==> src/rtl/load_store_unit.sv <==
// Load/store sequencer: IDLE -> ADDR -> ACCESS -> DONE, one memory access per request.
// Optional misalignment trap enabled by defining LSU_MISALIGN_TRAP_EN.
module load_store_unit #(
  parameter int unsigned MEM_WORDS = 1024
) (
  input  logic        clk,
  input  logic        reset,
  input  logic        start,
  input  logic        is_store,
  input  logic [2:0]  funct3,
  input  logic [31:0] base,
  input  logic [31:0] offset,
  input  logic [31:0] store_data,
  output logic        busy,
  output logic        done,
  output logic [31:0] load_data,
  output logic        fault,
  output logic [31:0] mem_addr,
  output logic [31:0] mem_wdata,
  output logic        mem_write,
  output logic [2:0]  mem_funct3,
  input  logic [31:0] mem_rdata
);

  localparam logic [33:0] ADDR_LIMIT = 34'(MEM_WORDS) << 2;
  localparam logic [2:0]  F3_B  = 3'b000;
  localparam logic [2:0]  F3_H  = 3'b001;
  localparam logic [2:0]  F3_W  = 3'b010;
  localparam logic [2:0]  F3_BU = 3'b100;
  localparam logic [2:0]  F3_HU = 3'b101;

  typedef enum logic [1:0] {IDLE, ADDR, ACCESS, DONE} state_t;

  state_t      state, state_next;
  logic        is_store_q;
  logic        write_q;
  logic        done_q;
  logic        undefined;
  logic        out_of_range;
  logic        misaligned;
  logic        fault_next;
  logic [7:0]  lane_byte;
  logic [15:0] lane_half;
  logic [31:0] load_next;

  // Next-state logic
  always_comb begin
    state_next = state;
    case (state)
      IDLE:    if (start) state_next = ADDR;
      ADDR:    state_next = ACCESS;
      ACCESS:  state_next = DONE;
      DONE:    state_next = IDLE;
      default: state_next = IDLE;
    endcase
  end

  // Fault classification on the latched request, evaluated during ADDR
  always_comb begin
    undefined  = 1'b1;
    misaligned = 1'b0;
    case (mem_funct3)
      F3_B, F3_H, F3_W: undefined = 1'b0;
      F3_BU, F3_HU:     undefined = is_store_q;
      default:          undefined = 1'b1;
    endcase
    out_of_range = {2'b00, mem_addr} >= ADDR_LIMIT;
`ifdef LSU_MISALIGN_TRAP_EN
    misaligned = ((mem_funct3[1:0] == 2'b01) && mem_addr[0]) ||
                 ((mem_funct3 == F3_W) && (mem_addr[1:0] != 2'b00));
`else
    misaligned = 1'b0;
`endif
    fault_next = undefined | out_of_range | misaligned;
  end

  // Lane extraction and extension of the returned memory word
  always_comb begin
    lane_byte = mem_rdata[{mem_addr[1:0], 3'b000} +: 8];
    lane_half = mem_addr[1] ? mem_rdata[31:16] : mem_rdata[15:0];
    case (mem_funct3)
      F3_B:    load_next = {{24{lane_byte[7]}}, lane_byte};
      F3_BU:   load_next = {24'h000000, lane_byte};
      F3_H:    load_next = {{16{lane_half[15]}}, lane_half};
      F3_HU:   load_next = {16'h0000, lane_half};
      default: load_next = mem_rdata;
    endcase
  end

  always_ff @(posedge clk) begin
    if (reset) begin
      state      <= IDLE;
      busy       <= 1'b0;
      done_q     <= 1'b0;
      write_q    <= 1'b0;
      fault      <= 1'b0;
      is_store_q <= 1'b0;
      load_data  <= 32'h0;
      mem_addr   <= 32'h0;
      mem_wdata  <= 32'h0;
      mem_funct3 <= 3'b000;
    end else begin
      state   <= state_next;
      busy    <= (state_next != IDLE);
      done_q  <= (state == ACCESS);
      write_q <= (state == ADDR) && is_store_q && !fault_next;
      if (state == IDLE && start) begin
        is_store_q <= is_store;
        mem_funct3 <= funct3;
        mem_wdata  <= store_data;
        mem_addr   <= base + offset;
      end
      if (state == ADDR) fault <= fault_next;
      if (state == ACCESS && !is_store_q && !fault) load_data <= load_next;
    end
  end

  // Reset kills the strobes within the cycle it is raised
  assign done      = done_q & ~reset;
  assign mem_write = write_q & ~reset;

endmodule

==> config.mk <==
export PLATFORM = ihp-sg13g2
export DESIGN_NAME = load_store_unit
export DESIGN_NICKNAME = d
export VERILOG_FILES = /design/src/rtl/load_store_unit.sv
export SDC_FILE = /design/constraint.sdc
export NUM_CORES = 1
export LEC_CHECK = 0
export BUFFER_PORTS_ARGS = -buffer_cell sg13g2_buf_2
export CORE_UTILIZATION = 50
export DETAILED_ROUTE_END_ITERATION = 6
export GPL_ROUTABILITY_DRIVEN = 1
export PLACE_DENSITY = 0.79
export SYNTH_ARGS = -nofsm -noshare
export SYNTH_HDL_FRONTEND = slang
export SYNTH_SLANG_ARGS = --single-unit
==> constraint.sdc <==
create_clock -name clk -period 6.5 [get_ports clk]
set_clock_uncertainty 0.05 [all_clocks]
set_input_delay 0.975 -clock clk [delete_from_list [all_inputs] [get_ports clk]]
set_output_delay 0.975 -clock clk [all_outputs]
set_load 0.01 [all_outputs]
==> ihp-sg13g2_excerpts/config.mk <==
# Some lines of ihp-sg13g2/config.mk
# The design's config.mk overrides what is set with ?=.
export DONT_USE_CELLS += \
sg13g2_lgcp_1 \
sg13g2_sighold \
sg13g2_slgcp_1 \
sg13g2_dfrbp_2
export IO_PLACER_V ?= Metal2
export IO_PLACER_H ?= Metal3
export MIN_ROUTING_LAYER    ?= Metal2
export MAX_ROUTING_LAYER    ?= Metal5
==> ihp-sg13g2_excerpts/tech.lef <==
# Some lines of ihp-sg13g2/lef/sg13g2_tech.lef
LAYER Metal2
  TYPE ROUTING ;
  DIRECTION VERTICAL ;
  PITCH 0.48 ;
  WIDTH 0.20 ;
END Metal2
LAYER Metal3
  TYPE ROUTING ;
  DIRECTION HORIZONTAL ;
  PITCH 0.42 ;
  WIDTH 0.20 ;
END Metal3
LAYER Metal4
  TYPE ROUTING ;
  DIRECTION VERTICAL ;
  PITCH 0.48 ;
  WIDTH 0.20 ;
END Metal4
LAYER Metal5
  TYPE ROUTING ;
  DIRECTION HORIZONTAL ;
  PITCH 0.42 ;
  WIDTH 0.20 ;
END Metal5
# Some lines of ihp-sg13g2/lef/sg13g2_stdcell.lef
SITE CoreSite
  CLASS CORE ;
  SIZE 0.48 BY 3.78 ;
END CoreSite
==> ihp-sg13g2_excerpts/setRC.tcl <==
# Some lines of ihp-sg13g2/setRC.tcl
# Resistance in kohm and capacitance in pF, per um of wire. Final timing uses extracted values instead.
set_layer_rc -layer Metal2 -resistance 2.53519E-03 -capacitance 1.69121E-04
set_layer_rc -layer Metal3 -resistance 1.54329E-03 -capacitance 1.82832E-04
set_layer_rc -layer Metal4 -resistance 6.31424E-04 -capacitance 1.66454E-04
set_layer_rc -layer Metal5 -resistance 6.84051E-04 -capacitance 8.57431E-05
set_wire_rc -signal -resistance 2.07259E-03 -capacitance 1.73072E-04
set_wire_rc -clock -resistance 2.48603E-03 -capacitance 1.44812E-04
==> ihp-sg13g2_excerpts/cells.lib <==
/* Parts of the Liberty data used for synthesis and timing (excerpt, values as in the source).
   Cells: for some kinds of gate, the type with the most total area after synthesis (run 1). Some
   cells of the worst setup path after synthesis (run 1) are included. Some of that path's arcs have
   their delay table, with only the index points near the path's slews and loads. Other cells,
   attributes and tables are omitted. */
/* ihp-sg13g2/lib/sg13g2_stdcell_typ_1p20V_25C.lib */
library (sg13g2_stdcell_typ_1p20V_25C) {
  delay_model : table_lookup;
  capacitive_load_unit (1,pf);
  leakage_power_unit : "1pW";
  time_unit : "1ns";
  voltage_unit : "1V";
  nom_temperature : 25;
  nom_voltage : 1.2;
  operating_conditions (sg13g2_stdcell_typ_1p20V_25C) {
    process : 1;
    temperature : 25;
    voltage : 1.2;
  }
  lu_table_template (TIMING_DELAY_7x7ds1) {
    variable_1 : input_net_transition;
    variable_2 : total_output_net_capacitance;
  }
  cell (sg13g2_a21oi_1) {
    area : 9.072;
    cell_leakage_power : 114.477;
    pin (Y) {
      direction : "output";
      function : "!((A1*A2)+B1)";
      timing () {
        related_pin : "A2";
        timing_sense : negative_unate;
        timing_type : combinational;
        cell_rise (TIMING_DELAY_7x7ds1) {
          index_1 ("0.0186, 0.0966");
          index_2 ("0.001, 0.0234");
          values ( \
            "0.0549455, 0.186451", \
            "0.0831245, 0.219637" \
          );
        }
      }
    }
    pin (A1) {
      direction : "input";
      capacitance : 0.00301392;
      rise_capacitance : 0.00298592;
      fall_capacitance : 0.00304192;
    }
    pin (A2) {
      direction : "input";
      capacitance : 0.00304949;
      rise_capacitance : 0.00309582;
      fall_capacitance : 0.00300316;
    }
    pin (B1) {
      direction : "input";
      capacitance : 0.00287829;
      rise_capacitance : 0.0029488;
      fall_capacitance : 0.00280779;
    }
  }
  cell (sg13g2_and4_1) {
    area : 14.5152;
    pin (X) {
      direction : "output";
      function : "(A*B*C*D)";
      timing () {
        related_pin : "D";
        timing_sense : positive_unate;
        timing_type : combinational;
        cell_rise (TIMING_DELAY_7x7ds1) {
          index_1 ("0.0186, 0.0966, 0.174");
          index_2 ("0.001, 0.0234, 0.039");
          values ( \
            "0.139669, 0.222515, 0.268042", \
            "0.167619, 0.250848, 0.296248", \
            "0.188147, 0.272422, 0.317811" \
          );
        }
      }
    }
    pin (A) {
      direction : "input";
      capacitance : 0.00236977;
      rise_capacitance : 0.0023564;
      fall_capacitance : 0.00238314;
    }
    pin (B) {
      direction : "input";
      capacitance : 0.00249579;
      rise_capacitance : 0.00253026;
      fall_capacitance : 0.00246131;
    }
    pin (C) {
      direction : "input";
      capacitance : 0.00249119;
      rise_capacitance : 0.00253497;
      fall_capacitance : 0.00244741;
    }
    pin (D) {
      direction : "input";
      capacitance : 0.00249915;
      rise_capacitance : 0.00255237;
      fall_capacitance : 0.00244592;
    }
  }
  cell (sg13g2_buf_1) {
    area : 7.2576;
    cell_leakage_power : 110.317;
    pin (X) {
      direction : "output";
      function : "A";
    }
    pin (A) {
      direction : "input";
      capacitance : 0.00226339;
      rise_capacitance : 0.00229273;
      fall_capacitance : 0.00223405;
    }
  }
  cell (sg13g2_dfrbpq_1) {
    area : 48.9888;
    cell_leakage_power : 510.516;
    pin (Q) {
      direction : "output";
      function : "IQ";
    }
    pin (CLK) {
      direction : "input";
      capacitance : 0.00276968;
      rise_capacitance : 0.00296935;
      fall_capacitance : 0.00253673;
    }
    pin (D) {
      direction : "input";
      capacitance : 0.00141962;
      rise_capacitance : 0.00140953;
      fall_capacitance : 0.00142972;
    }
    pin (RESET_B) {
      direction : "input";
      capacitance : 0.00508666;
      rise_capacitance : 0.00509659;
      fall_capacitance : 0.00507838;
    }
    ff (IQ,IQN) {
      clear : "RESET_B'";
      clocked_on : "CLK";
      next_state : "D";
    }
  }
  cell (sg13g2_nand2_1) {
    area : 7.2576;
    cell_leakage_power : 81.2456;
    pin (Y) {
      direction : "output";
      function : "!(A*B)";
    }
    pin (A) {
      direction : "input";
      capacitance : 0.00288593;
      rise_capacitance : 0.00292764;
      fall_capacitance : 0.00284422;
    }
    pin (B) {
      direction : "input";
      capacitance : 0.00297812;
      rise_capacitance : 0.00309603;
      fall_capacitance : 0.0028602;
    }
  }
  cell (sg13g2_nor3_2) {
    area : 16.3296;
    pin (Y) {
      direction : "output";
      function : "!(A+B+C)";
      timing () {
        related_pin : "B";
        timing_sense : negative_unate;
        timing_type : combinational;
        cell_fall (TIMING_DELAY_7x7ds1) {
          index_1 ("0.0186, 0.0966");
          index_2 ("0.001, 0.0468");
          values ( \
            "0.0259962, 0.0790378", \
            "0.0530125, 0.125909" \
          );
        }
      }
    }
    pin (A) {
      direction : "input";
      capacitance : 0.00575969;
      rise_capacitance : 0.00569391;
      fall_capacitance : 0.00582547;
    }
    pin (B) {
      direction : "input";
      capacitance : 0.0057518;
      rise_capacitance : 0.00575015;
      fall_capacitance : 0.00575344;
    }
    pin (C) {
      direction : "input";
      capacitance : 0.00557185;
      rise_capacitance : 0.00574315;
      fall_capacitance : 0.00540054;
    }
  }
  cell (sg13g2_o21ai_1) {
    area : 9.072;
    pin (Y) {
      direction : "output";
      function : "!((A1+A2)*B1)";
      timing () {
        related_pin : "A2";
        timing_sense : negative_unate;
        timing_type : combinational;
        cell_rise (TIMING_DELAY_7x7ds1) {
          index_1 ("0.0186, 0.0966, 0.174");
          index_2 ("0.001, 0.0234");
          values ( \
            "0.0584838, 0.216364", \
            "0.0878974, 0.251992", \
            "0.108542, 0.286795" \
          );
        }
      }
    }
    pin (A1) {
      direction : "input";
      capacitance : 0.00337155;
      rise_capacitance : 0.00346418;
      fall_capacitance : 0.00327892;
    }
    pin (A2) {
      direction : "input";
      capacitance : 0.0033406;
      rise_capacitance : 0.00352754;
      fall_capacitance : 0.00315366;
    }
    pin (B1) {
      direction : "input";
      capacitance : 0.00320963;
      rise_capacitance : 0.00329962;
      fall_capacitance : 0.00311964;
    }
  }
  cell (sg13g2_xnor2_1) {
    area : 14.5152;
    cell_leakage_power : 194.767;
    pin (Y) {
      direction : "output";
      function : "!(A^B)";
    }
    pin (A) {
      direction : "input";
      capacitance : 0.00562179;
      rise_capacitance : 0.00565498;
      fall_capacitance : 0.0055886;
    }
    pin (B) {
      direction : "input";
      capacitance : 0.00508831;
      rise_capacitance : 0.00510961;
      fall_capacitance : 0.00506701;
    }
  }
}
The excerpt's cells in the synthesized netlist (run 1)
{ "synth_cells_by_type": {"columns": ["cell", "count", "total_area_um2"], "rows": [
  ["dfrbpq_1", 106, 5192.8],
  ["nand2_1", 159, 1154.0],
  ["a21oi_1", 93, 843.7],
  ["xnor2_1", 40, 580.6],
  ["buf_1", 48, 348.4],
  ["o21ai_1", 38, 344.7],
  ["nor3_2", 1, 16.3],
  ["and4_1", 1, 14.5],
  ["types not in the excerpt (28)", 322, 3321.8],
  ["all cells", 808, 11816.8]
]} }

Cell delays on the worst setup path before layout (run 1)
Ideal clock, no wire load.
{ "synth_path_start": {"kind": "input port to flip-flop", "port_arrival_ns": 0.9750} }
{ "synth_path_arcs": {"columns": ["cell", "pins", "edge_in_out", "in_slew_ns", "load_pF", "arc_delay_ns"], "rows": [
  ["and2_2", "B to X", "fall to fall", 0.0000, 0.0084, 0.0755],
  ["buf_8", "A to X", "fall to fall", 0.0288, 0.0144, 0.0726],
  ["a221oi_1", "B1 to Y", "fall to rise", 0.0214, 0.0088, 0.1661],
  ["and3_1", "C to X", "rise to rise", 0.1776, 0.0035, 0.1620],
  ["o21ai_1", "A1 to Y", "rise to fall", 0.0361, 0.0036, 0.0634],
  ["buf_4", "A to X", "fall to fall", 0.0499, 0.0211, 0.0915],
  ["o21ai_1", "A2 to Y", "fall to rise", 0.0320, 0.0123, 0.1436],
  ["o21ai_1", "A2 to Y", "rise to fall", 0.1582, 0.0087, 0.1137],
  ["a21oi_1", "A2 to Y", "fall to rise", 0.0763, 0.0035, 0.0910],
  ["o21ai_1", "A2 to Y", "rise to fall", 0.0609, 0.0111, 0.0973],
  ["o21ai_1", "A2 to Y", "fall to rise", 0.0831, 0.0089, 0.1401],
  ["a21o_2", "A2 to X", "rise to rise", 0.1293, 0.0056, 0.1429],
  ["and4_1", "D to X", "rise to rise", 0.0322, 0.0058, 0.1621],
  ["nor3_2", "B to Y", "rise to fall", 0.0499, 0.0014, 0.0374]
]} }
{ "synth_path_end": {"t_arrival_ns": 2.5342, "required_ns": 6.3289, "path_slack_ns": 3.7947} }

==> results of run 1 <==
[layer usage]
metal   track usage, %  vias up  share of wire (%)
Metal2            26.0     2907                 54
Metal4          0.0251        2                2.6
Metal3            15.7      127                 44
Metal1               -     3467                  -
Metal5               0        -              0.069
[through the flow]
stage | setup WS [ns] | cells | total power [uW] | area (um^2) | hold WS, ns
floorplan | 3.79 | 913 | 1140 | 12600 | 0.230
global placement | 3.32 | 1145 | 1250 | 14600 | 0.234
detailed placement | 3.26 | 1145 | 1260 | 14600 | 0.237
CTS | 3.57 | 1168 | 1810 | 15400 | 0.246
global route | 3.33 | 1168 | 1870 | 15400 | 0.259
finish | 3.55 | 1168 | 1800 | 15400 | 0.244
[sequential cells by signal, indices dropped and copies added, names as in the netlist]
register	count
busy	1
done_q	1
fault	1
is_store_q	1
load_data	32
mem_addr	32
mem_funct3	3
mem_wdata	32
state	2
write_q	1
[critical path, delay by kind of cell]
kind                   cells  cell delay (ns)
AOI/OAI and AO/OA          7             1.08
buffers and inverters      1             0.08
muxes                      1             0.14
and+or+nand+nor            4             0.79
[kinds of logic after synthesis]
kind of cell | share of synthesized area [%]
muxes | 1.38
other | 0.0614
and+or+nand+nor | 22.8
DFF | 43.9
buffers and inverters | 7.06
xor gates and xnor gates | 6.88
AOI/OAI and AO/OA | 17.9
[where the power goes]
part	internal [uW]	switching, uW
registers	950	21.6
logic	119	158
clock network	371	182
[worst max path at each step]
stage	from	to	slack (ns)	cells after the start
finish	base[0]	mem_addr[28]	3.55	13
detailed placement	base[0]	mem_addr[28]	3.26	13
CTS	base[0]	mem_addr[28]	3.57	13
global route	base[0]	mem_addr[24]	3.33	13
floorplan	base[0]	mem_addr[18]	3.79	14
global placement	base[0]	mem_addr[28]	3.32	13
[layout make-up]
class                   count  share of cell area (%)
repair buffers            290                    16.5
clock inverters             6                   0.213
tie cells                 106                    5.01
clock buffers              17                    4.88
multi-input cells         587                    37.6
inverters                  56                    2.00
flip-flops and latches    106                    33.8
[synthesized netlist by cell type, types with 16 or more instances]
master | instances | area share (%)
sg13g2_nor2_1 | 42 | 2.6
sg13g2_nand3_1 | 27 | 2.1
sg13g2_xor2_1 | 16 | 2.0
sg13g2_xnor2_1 | 40 | 4.9
sg13g2_buf_1 | 48 | 2.9
sg13g2_dfrbpq_1 | 106 | 44
sg13g2_a221oi_1 | 48 | 5.9
sg13g2_o21ai_1 | 38 | 2.9
sg13g2_nand2_1 | 159 | 9.8
sg13g2_inv_1 | 55 | 2.5
sg13g2_nor3_1 | 26 | 2.0
sg13g2_a21oi_1 | 93 | 7.1
==> impl_metrics.env, run 1 <==
export IMPL_outcome="finished, violations left"
export IMPL_failed_checks="max-fanout violations"
export IMPL_detailroute_wirelength_metal3_mm=12.0
export IMPL_drt_initial_drc_count=422
export IMPL_setup_viol=0
export IMPL_starting_density_of_the_core_pct=51.0
export IMPL_worstReg2RegStart="state[0]"
export IMPL_postSynthCellCount=808
export IMPL_fanout_violations=1
export IMPL_critical_path_peak_fanout=6
export IMPL_areaGrowthSynthToFinish_pct=30.0
export IMPL_postSynth_topFlopCell="sg13g2_dfrbpq_1"
export IMPL_antenna_cells_inserted=0
export IMPL_dp_hpwl_mm=23.2
export IMPL_number_of_buffers_created_by_cts=17
export IMPL_wl_metal2_mm=14.7
export IMPL_tap_cells=0
export IMPL_worst_r2r_cell_count=8
export IMPL_drive_above_1_share_pct=22.3
export IMPL_setup_reg_to_reg_worst_slack_ns=4.86
export IMPL_dieWidth_um=189
export IMPL_post_cts_hold_buffers=0
export IMPL_register_area_mm2=0.00519
export IMPL_design_core_area_mm2=0.0232
export IMPL_grt_pass1_wl_mm=42.2
export IMPL_routed_wirelength_mm=27.4
export IMPL_maximum_root_to_sink_buffer_count=2
export IMPL_drt_wirelength_per_cell_um=23.5
export IMPL_timing_worst_setup_path_type="primary input to register"
export IMPL_cellPowerDensity_mw_per_mm2=117
export IMPL_drt_pre_antenna_iters=4
export IMPL_cpPeakStageDelay_ns=0.35
export IMPL_synth_lib_cells_used_distinct=36
export IMPL_drv_max_cap_violation_count=0
export IMPL_grt_setup_unrepaired="no"
export IMPL_clk_transition_reported_paths_ns=0.03
export IMPL_postCtsSetupRepairBufs=0
export IMPL_worstReg2RegEnd="mem_addr[16]"
export IMPL_worst_slew_pin_transition_ns=0.480
export IMPL_post_drt_via_cell_ratio=5.57
export IMPL_initial_antenna_violation_count=0
export IMPL_clock_sinks=106
export IMPL_dieArea_mm2=0.0356
export IMPL_slew_violations=0
export IMPL_h_tree_depth=4
export IMPL_synth_sequential_area_ratio_pct=43.9
export IMPL_timing_final_crit_share_pct=45.3
export IMPL_hold_path_class="register to register"
export IMPL_wl_metal4_um=704
export IMPL_worst_slew_margin_rel_pct=80.9
export IMPL_grt_ovfl_total=0
export IMPL_timing_critical_path_mode_cell="sg13g2_o21ai_1"
export IMPL_final_fill_count=1249
export IMPL_die_height_um=189
export IMPL_drt_antenna_violating_nets=0
export IMPL_setup_total_negative_slack_ns=0
export IMPL_globalRouteTotalUtil_pct=10.1
export IMPL_min_period_ns=2.95
export IMPL_final_common_cell="sg13g2_buf_2"
export IMPL_critical_path_startpoint_type="primary input"
export IMPL_max_freq_ghz=0.339
export IMPL_crit_required_ns=6.61
export IMPL_crit_path_end_kind="register"
export IMPL_floorplan_rows=40
export IMPL_port_buffers=237
export IMPL_cts_resized_gates=0
export IMPL_vias=6503
export IMPL_fin_util_pct=66.4
export IMPL_grt_start_max_net_pins=17
export IMPL_synth_area_per_cell_um2=14.6
export IMPL_yosys_warnings=1
export IMPL_worstHoldEndpoint="mem_addr[6]"
export IMPL_most_used_cells_in_the_layout_excluding_fill_and_tap_cells="237 x sg13g2_buf_2, 159 x sg13g2_nand2_1, 106 x sg13g2_dfrbpq_1, 106 x sg13g2_tiehi, 93 x sg13g2_a21oi_1"
export IMPL_timing_critical_path_slowest_stage_cell="sg13g2_nand4_1"
export IMPL_irDropWorstVdd_uv=4530
export IMPL_i_o_pin_total=238
export IMPL_worstHoldPathCells=2
export IMPL_first_global_vias=6477
export IMPL_min_delay_src="mem_addr[6]"
export IMPL_critPathArrivalTime_ns=3.06
export IMPL_clockRootBuffer="sg13g2_buf_8"
export IMPL_postSynthRegisterBits=106
export IMPL_syn_cell_area_mm2=0.0118
export IMPL_gp_routability_congestion=0.586
export IMPL_route_detailed_drc=0
export IMPL_cts_tree="built"
export IMPL_multi_input_area_mm2=0.00578
export IMPL_clock_latency_ns=0.29
export IMPL_power_static_leakage_uw=0.559
export IMPL_final_net_count=1299
export IMPL_timing_final_hold_violations=0
export IMPL_path_cells="buf_2, and2_2, a221oi_1, and3_1, o21ai_1, o21ai_1, nand4_1, o21ai_1, a21oi_2, nor3_1, o21ai_1, mux2_1, a21oi_1"
Note: power is estimated with default switching activity, not from simulation.
==> inputs of run 2 (changes only) <==
--- a/config.mk
+++ b/config.mk
@@ -6,7 +6,7 @@
 export NUM_CORES = 1
 export LEC_CHECK = 0
 export BUFFER_PORTS_ARGS = -buffer_cell sg13g2_buf_2
-export CORE_UTILIZATION = 50
+export CORE_UTILIZATION = 48
 export DETAILED_ROUTE_END_ITERATION = 6
 export GPL_ROUTABILITY_DRIVEN = 1
 export PLACE_DENSITY = 0.79
==> constraint.sdc (replaced) <==
create_clock -name clk -period 2.43 [get_ports clk]
set_clock_uncertainty 0.05 [all_clocks]
set_input_delay 0.3645 -clock clk [delete_from_list [all_inputs] [get_ports clk]]
set_output_delay 0.3645 -clock clk [all_outputs]
set_load 0.01 [all_outputs]
==> impl_metrics.env, run 2 (same netlist as run 1, synthesis figures left out) <==
export IMPL_worstReg2RegEnd="load_data[27]"
export IMPL_cellPowerDensity_mw_per_mm2=314
export IMPL_die_height_um=192
export IMPL_worstReg2RegStart="mem_addr[1]"
export IMPL_biggest_regs="load_data: 32 flops, mem_addr: 32 flops, mem_wdata: 32 flops"
export IMPL_number_of_buffers_created_by_cts=17
export IMPL_port_buffers=237
export IMPL_critical_path_startpoint_type="primary input"
export IMPL_dieWidth_um=192
export IMPL_dp_hpwl_mm=23.7
export IMPL_antenna_cells_inserted=0
export IMPL_postCtsSetupRepairBufs=0
export IMPL_drt_pre_antenna_iters=5
export IMPL_drv_max_cap_violation_count=0
export IMPL_power_static_leakage_uw=0.628
export IMPL_final_net_count=1304
export IMPL_setup_reg_to_reg_worst_slack_ns=0.79
export IMPL_timing_worst_setup_path_type="primary input to register"
export IMPL_critical_path_peak_fanout=6
export IMPL_most_used_cells_in_the_layout_excluding_fill_and_tap_cells="238 x sg13g2_buf_2, 159 x sg13g2_nand2_1, 106 x sg13g2_dfrbpq_1, 106 x sg13g2_tiehi, 93 x sg13g2_a21oi_1"
export IMPL_floorplan_rows=41
export IMPL_fin_ws_ns=0.269
export IMPL_clock_latency_ns=0.29
export IMPL_timing_final_hold_violations=0
export IMPL_worstHoldEndpoint="mem_wdata[18]"
export IMPL_grt_ovfl_total=0
export IMPL_h_tree_depth=4
export IMPL_grt_start_max_net_pins=17
export IMPL_worstHoldPathCells=3
export IMPL_failed_checks="max-fanout violations"
export IMPL_starting_density_of_the_core_pct=48.7
export IMPL_grt_pass1_wl_mm=42.8
export IMPL_hold_path_class="primary input to register"
export IMPL_min_delay_src="store_data[18]"
export IMPL_dieArea_mm2=0.0368
export IMPL_cts_tree="built"
export IMPL_drt_initial_drc_count=365
export IMPL_clockRootBuffer="sg13g2_buf_8"
export IMPL_fanout_violations=1
export IMPL_post_cts_hold_buffers=0
export IMPL_min_period_ns=2.16
export IMPL_register_area_mm2=0.00519
export IMPL_i_o_pin_total=238
export IMPL_routed_wirelength_mm=28.1
export IMPL_worst_slew_pin_transition_ns=0.536
export IMPL_drt_wirelength_per_cell_um=23.9
export IMPL_final_common_cell="sg13g2_buf_2"
export IMPL_slew_violations=0
export IMPL_clock_sinks=106
export IMPL_cts_resized_gates=0
export IMPL_fin_util_pct=63.5
export IMPL_outcome="finished, violations left"
export IMPL_post_drt_via_cell_ratio=5.54
export IMPL_worst_slew_margin_rel_pct=78.6
export IMPL_grt_setup_unrepaired="no"
export IMPL_initial_antenna_violation_count=0
export IMPL_stdcell_area_mm2=0.0154
export IMPL_timing_final_crit_share_pct=88.9
export IMPL_tap_cells=0
export IMPL_final_fill_count=1326
export IMPL_design_core_area_mm2=0.0243
export IMPL_critPathArrivalTime_ns=2.27
export IMPL_report_power_total_uw=4830
export IMPL_pre_cts_ws_ns=-0.0131
export IMPL_crit_path_end_kind="register"
export IMPL_multi_input_area_mm2=0.00578
export IMPL_maximum_root_to_sink_buffer_count=2
export IMPL_gp_routability_congestion=0.549
export IMPL_clk_transition_reported_paths_ns=0.03
export IMPL_max_freq_ghz=0.463
export IMPL_drt_antenna_violating_nets=0
export IMPL_first_global_vias=6548
export IMPL_detailed_place_area_mm2=0.0146
export IMPL_worst_setup_path_startpoint="base[0]"
export IMPL_areaGrowthSynthToFinish_pct=30.4
export IMPL_vias=6493
export IMPL_worst_r2r_cell_count=8
export IMPL_drive_above_1_share_pct=22.3
export IMPL_globalRouteTotalUtil_pct=10.0
export IMPL_setup_viol=0
export IMPL_irDropWorstVdd_uv=8440
export IMPL_route_detailed_drc=0
export IMPL_crit_required_ns=2.54
[run 2: changes by cell type in the layout (fill, tap and decap cells not counted)]
cell	change
sg13g2_buf_1	+4
sg13g2_buf_2	+1
[run 2: critical path: stages]
cell,delay (ns)
sg13g2_buf_2,0.08
sg13g2_and2_2,0.11
sg13g2_a221oi_1,0.20
sg13g2_and3_1,0.19
sg13g2_o21ai_1,0.14
sg13g2_o21ai_1,0.14
sg13g2_nand4_1,0.14
sg13g2_buf_1,0.15
sg13g2_o21ai_1,0.09
sg13g2_nand4_1,0.22
sg13g2_a21oi_1,0.15
sg13g2_or3_1,0.11
sg13g2_nand3_1,0.08
sg13g2_a21oi_1,0.10
[run 2: final cells by class]
| type | instances | share of cell area, % |
|---|---|---|
| multi-input cells | 587 | 37.5 |
| flip-flops and latches | 106 | 33.7 |
| repair buffers | 295 | 16.7 |
| tie cells | 106 | 4.99 |
| clock buffers | 17 | 4.86 |
| inverters | 56 | 1.99 |
| clock inverters | 6 | 0.212 |
[run 2: worst max path at each step]
stage / end / slack [ns]
finish: mem_addr[24] / 0.27
detailed placement: mem_addr[24] / -0.01
floorplan: mem_addr[18] / 0.34
global placement: mem_addr[24] / 0.06
global route: mem_addr[24] / 0.07
CTS: mem_addr[24] / 0.29
[run 2: power breakdown]
group	internal (uW)	switching, uW	total (uW)
Combinational	321	425	747
Sequential	2540	60.6	2600
Clock	992	493	1490
Total	3850	979	4830
[run 2: per-stage QoR]
step                      setup TNS (ns)  cells  hold WS (ns)
after CTS                              0   1173         0.165
after detailed placement         -0.0131   1150         0.235
after floorplan                        0    913         0.230
after global placement                 0   1150         0.231
after global routing                   0   1173         0.163
final                                  0   1173         0.189
[run 2: per-layer routing]
| layer | track usage, % | up-vias | wire length [um] | share of wire [%] |
|---|---|---|---|---|
| Metal4 | 0 | 0 | 651 | 2.3 |
| Metal1 | - | 3491 | - | - |
| Metal5 | 0 | - | 0 | 0 |
| Metal2 | 25.3 | 2882 | 15000 | 53 |
| Metal3 | 15.8 | 120 | 12400 | 44 |
==> inputs of run 3 (changes only) <==
--- a/config.mk
+++ b/config.mk
@@ -6,10 +6,13 @@
 export NUM_CORES = 1
 export LEC_CHECK = 0
 export BUFFER_PORTS_ARGS = -buffer_cell sg13g2_buf_2
+export CORE_MARGIN = 20
 export CORE_UTILIZATION = 48
 export DETAILED_ROUTE_END_ITERATION = 6
 export GPL_ROUTABILITY_DRIVEN = 1
+export MAX_ROUTING_LAYER = Metal4
 export PLACE_DENSITY = 0.79
+export RECOVER_POWER = 25
 export SYNTH_ARGS = -nofsm -noshare
 export SYNTH_HDL_FRONTEND = slang
 export SYNTH_SLANG_ARGS = --single-unit
==> impl_metrics.env, run 3 (same netlist as run 1, synthesis figures left out) <==
export IMPL_outcome="finished, violations left"
export IMPL_failed_checks="max-fanout violations"
export IMPL_maximum_root_to_sink_buffer_count=2
export IMPL_setup_total_negative_slack_ns=0
export IMPL_finalNonFillerCells=1171
export IMPL_cts_tree="built"
export IMPL_antenna_cells_inserted=0
export IMPL_worst_slew_pin_transition_ns=0.483
export IMPL_drt_initial_drc_count=310
export IMPL_fanout_violations=1
export IMPL_timing_final_hold_violations=0
export IMPL_post_drt_via_cell_ratio=5.61
export IMPL_setup_reg_to_reg_worst_slack_ns=0.79
export IMPL_crit_path_end_kind="register"
export IMPL_die_height_um=197
export IMPL_cellPowerDensity_mw_per_mm2=315
export IMPL_worstReg2RegStart="mem_addr[1]"
export IMPL_i_o_pin_total=238
export IMPL_stdcell_area_mm2=0.0153
export IMPL_worst_r2r_cell_count=8
export IMPL_critical_path_startpoint_type="primary input"
export IMPL_timing_final_crit_share_pct=89.1
export IMPL_worstHoldPathCells=3
export IMPL_critical_path_peak_fanout=6
export IMPL_final_net_count=1302
export IMPL_slew_violations=0
export IMPL_post_cts_hold_buffers=0
export IMPL_dp_hpwl_mm=24.4
export IMPL_initial_antenna_violation_count=0
export IMPL_route_detailed_drc=0
export IMPL_min_delay_src="store_data[4]"
export IMPL_drt_pre_antenna_iters=4
export IMPL_critPathArrivalTime_ns=2.28
export IMPL_routed_wirelength_mm=28.8
export IMPL_vias=6573
export IMPL_globalRouteTotalUtil_pct=13.7
export IMPL_gp_routability_congestion=0.768
export IMPL_worstReg2RegEnd="load_data[25]"
export IMPL_number_of_buffers_created_by_cts=17
export IMPL_h_tree_depth=4
export IMPL_fin_util_pct=64.7
export IMPL_final_fill_count=1292
export IMPL_placed_cells=1148
export IMPL_drive_above_1_share_pct=18.2
export IMPL_max_freq_ghz=0.462
export IMPL_crit_required_ns=2.55
export IMPL_postCtsSetupRepairBufs=0
export IMPL_setup_viol=0
export IMPL_drv_max_cap_violation_count=0
export IMPL_grt_start_max_net_pins=17
export IMPL_clock_sinks=106
export IMPL_most_used_cells_in_the_layout_excluding_fill_and_tap_cells="189 x sg13g2_buf_2, 159 x sg13g2_nand2_1, 106 x sg13g2_dfrbpq_1, 106 x sg13g2_tiehi, 104 x sg13g2_buf_1"
export IMPL_grt_ovfl_total=0
export IMPL_min_period_ns=2.16
export IMPL_grt_setup_unrepaired="no"
export IMPL_drt_antenna_violating_nets=0
export IMPL_port_buffers=237
export IMPL_dieArea_mm2=0.0388
export IMPL_tap_cells=0
export IMPL_dieWidth_um=197
export IMPL_hold_path_class="primary input to register"
export IMPL_first_global_vias=6729
export IMPL_starting_density_of_the_core_pct=49.9
export IMPL_worstHoldEndpoint="mem_wdata[4]"
export IMPL_power_static_leakage_uw=0.593
export IMPL_design_core_area_mm2=0.0237
export IMPL_final_common_cell="sg13g2_buf_2"
export IMPL_biggest_regs="load_data: 32 flops, mem_addr: 32 flops, mem_wdata: 32 flops"
export IMPL_cts_resized_gates=0
export IMPL_grt_pass1_wl_mm=44.8
export IMPL_drt_wirelength_per_cell_um=24.6
export IMPL_floorplan_rows=40
export IMPL_areaGrowthSynthToFinish_pct=29.5
export IMPL_detailed_place_area_mm2=0.0146
export IMPL_clock_latency_ns=0.30
export IMPL_clockRootBuffer="sg13g2_buf_8"
export IMPL_irDropWorstVdd_uv=4470
export IMPL_timing_worst_setup_path_type="primary input to register"
export IMPL_worst_slew_margin_rel_pct=80.7
export IMPL_clk_transition_reported_paths_ns=0.03
==> run 3: how the worst max path moves through the flow <==
stage | endpoint | cells after the start | from
after floorplan | mem_addr[18] | 14 | base[0]
after global placement | mem_addr[24] | 14 | base[0]
after detailed placement | mem_addr[24] | 14 | base[0]
after CTS | mem_addr[24] | 14 | base[0]
after global routing | mem_addr[24] | 14 | base[0]
final | mem_addr[24] | 14 | base[0]
==> run 3: area by class of cell <==
cell class | instances | area (um^2) | area share, %
Inverter | 56 | 307 | 2.00
Timing Repair Buffer | 293 | 2470 | 16.1
Tie cell | 106 | 769 | 5.03
Sequential cell | 106 | 5190 | 33.9
Clock inverter | 6 | 32.7 | 0.213
Clock buffer | 17 | 749 | 4.90
Multi-Input combinational cell | 587 | 5780 | 37.8
==> run 3: metal layers <==
metal	wire length, um	GRT usage [%]
Metal5	0	-
Metal4	857	0.160
Metal3	12600	15.2
Metal2	15400	25.3
==> run 3: per-stage QoR <==
step,worst slack (ns),hold WS [ns],power (uW)
finish,0.266,0.189,4820
global route,0.0610,0.168,5000
CTS,0.282,0.165,4870
detailed placement,-0.0190,0.237,3370
global placement,0.0533,0.234,3350
floorplan,0.335,0.230,3060
==> run 3: critical path, cell delays in order <==
cell and delay (ns):
sg13g2_buf_2 0.08, sg13g2_and2_2 0.11, sg13g2_a221oi_1 0.23, sg13g2_and3_1 0.20
sg13g2_o21ai_1 0.14, sg13g2_o21ai_1 0.12, sg13g2_nand4_1 0.15, sg13g2_buf_1 0.15
sg13g2_o21ai_1 0.10, sg13g2_nand4_1 0.23, sg13g2_nor2_1 0.14, sg13g2_or3_1 0.12
sg13g2_nand3_1 0.08, sg13g2_a21oi_1 0.08
==> run 3: report_power, final <==
part / internal [uW] / switching [uW]
clock: 992 / 488
sequential: 2540 / 58.2
combinational: 310 / 428
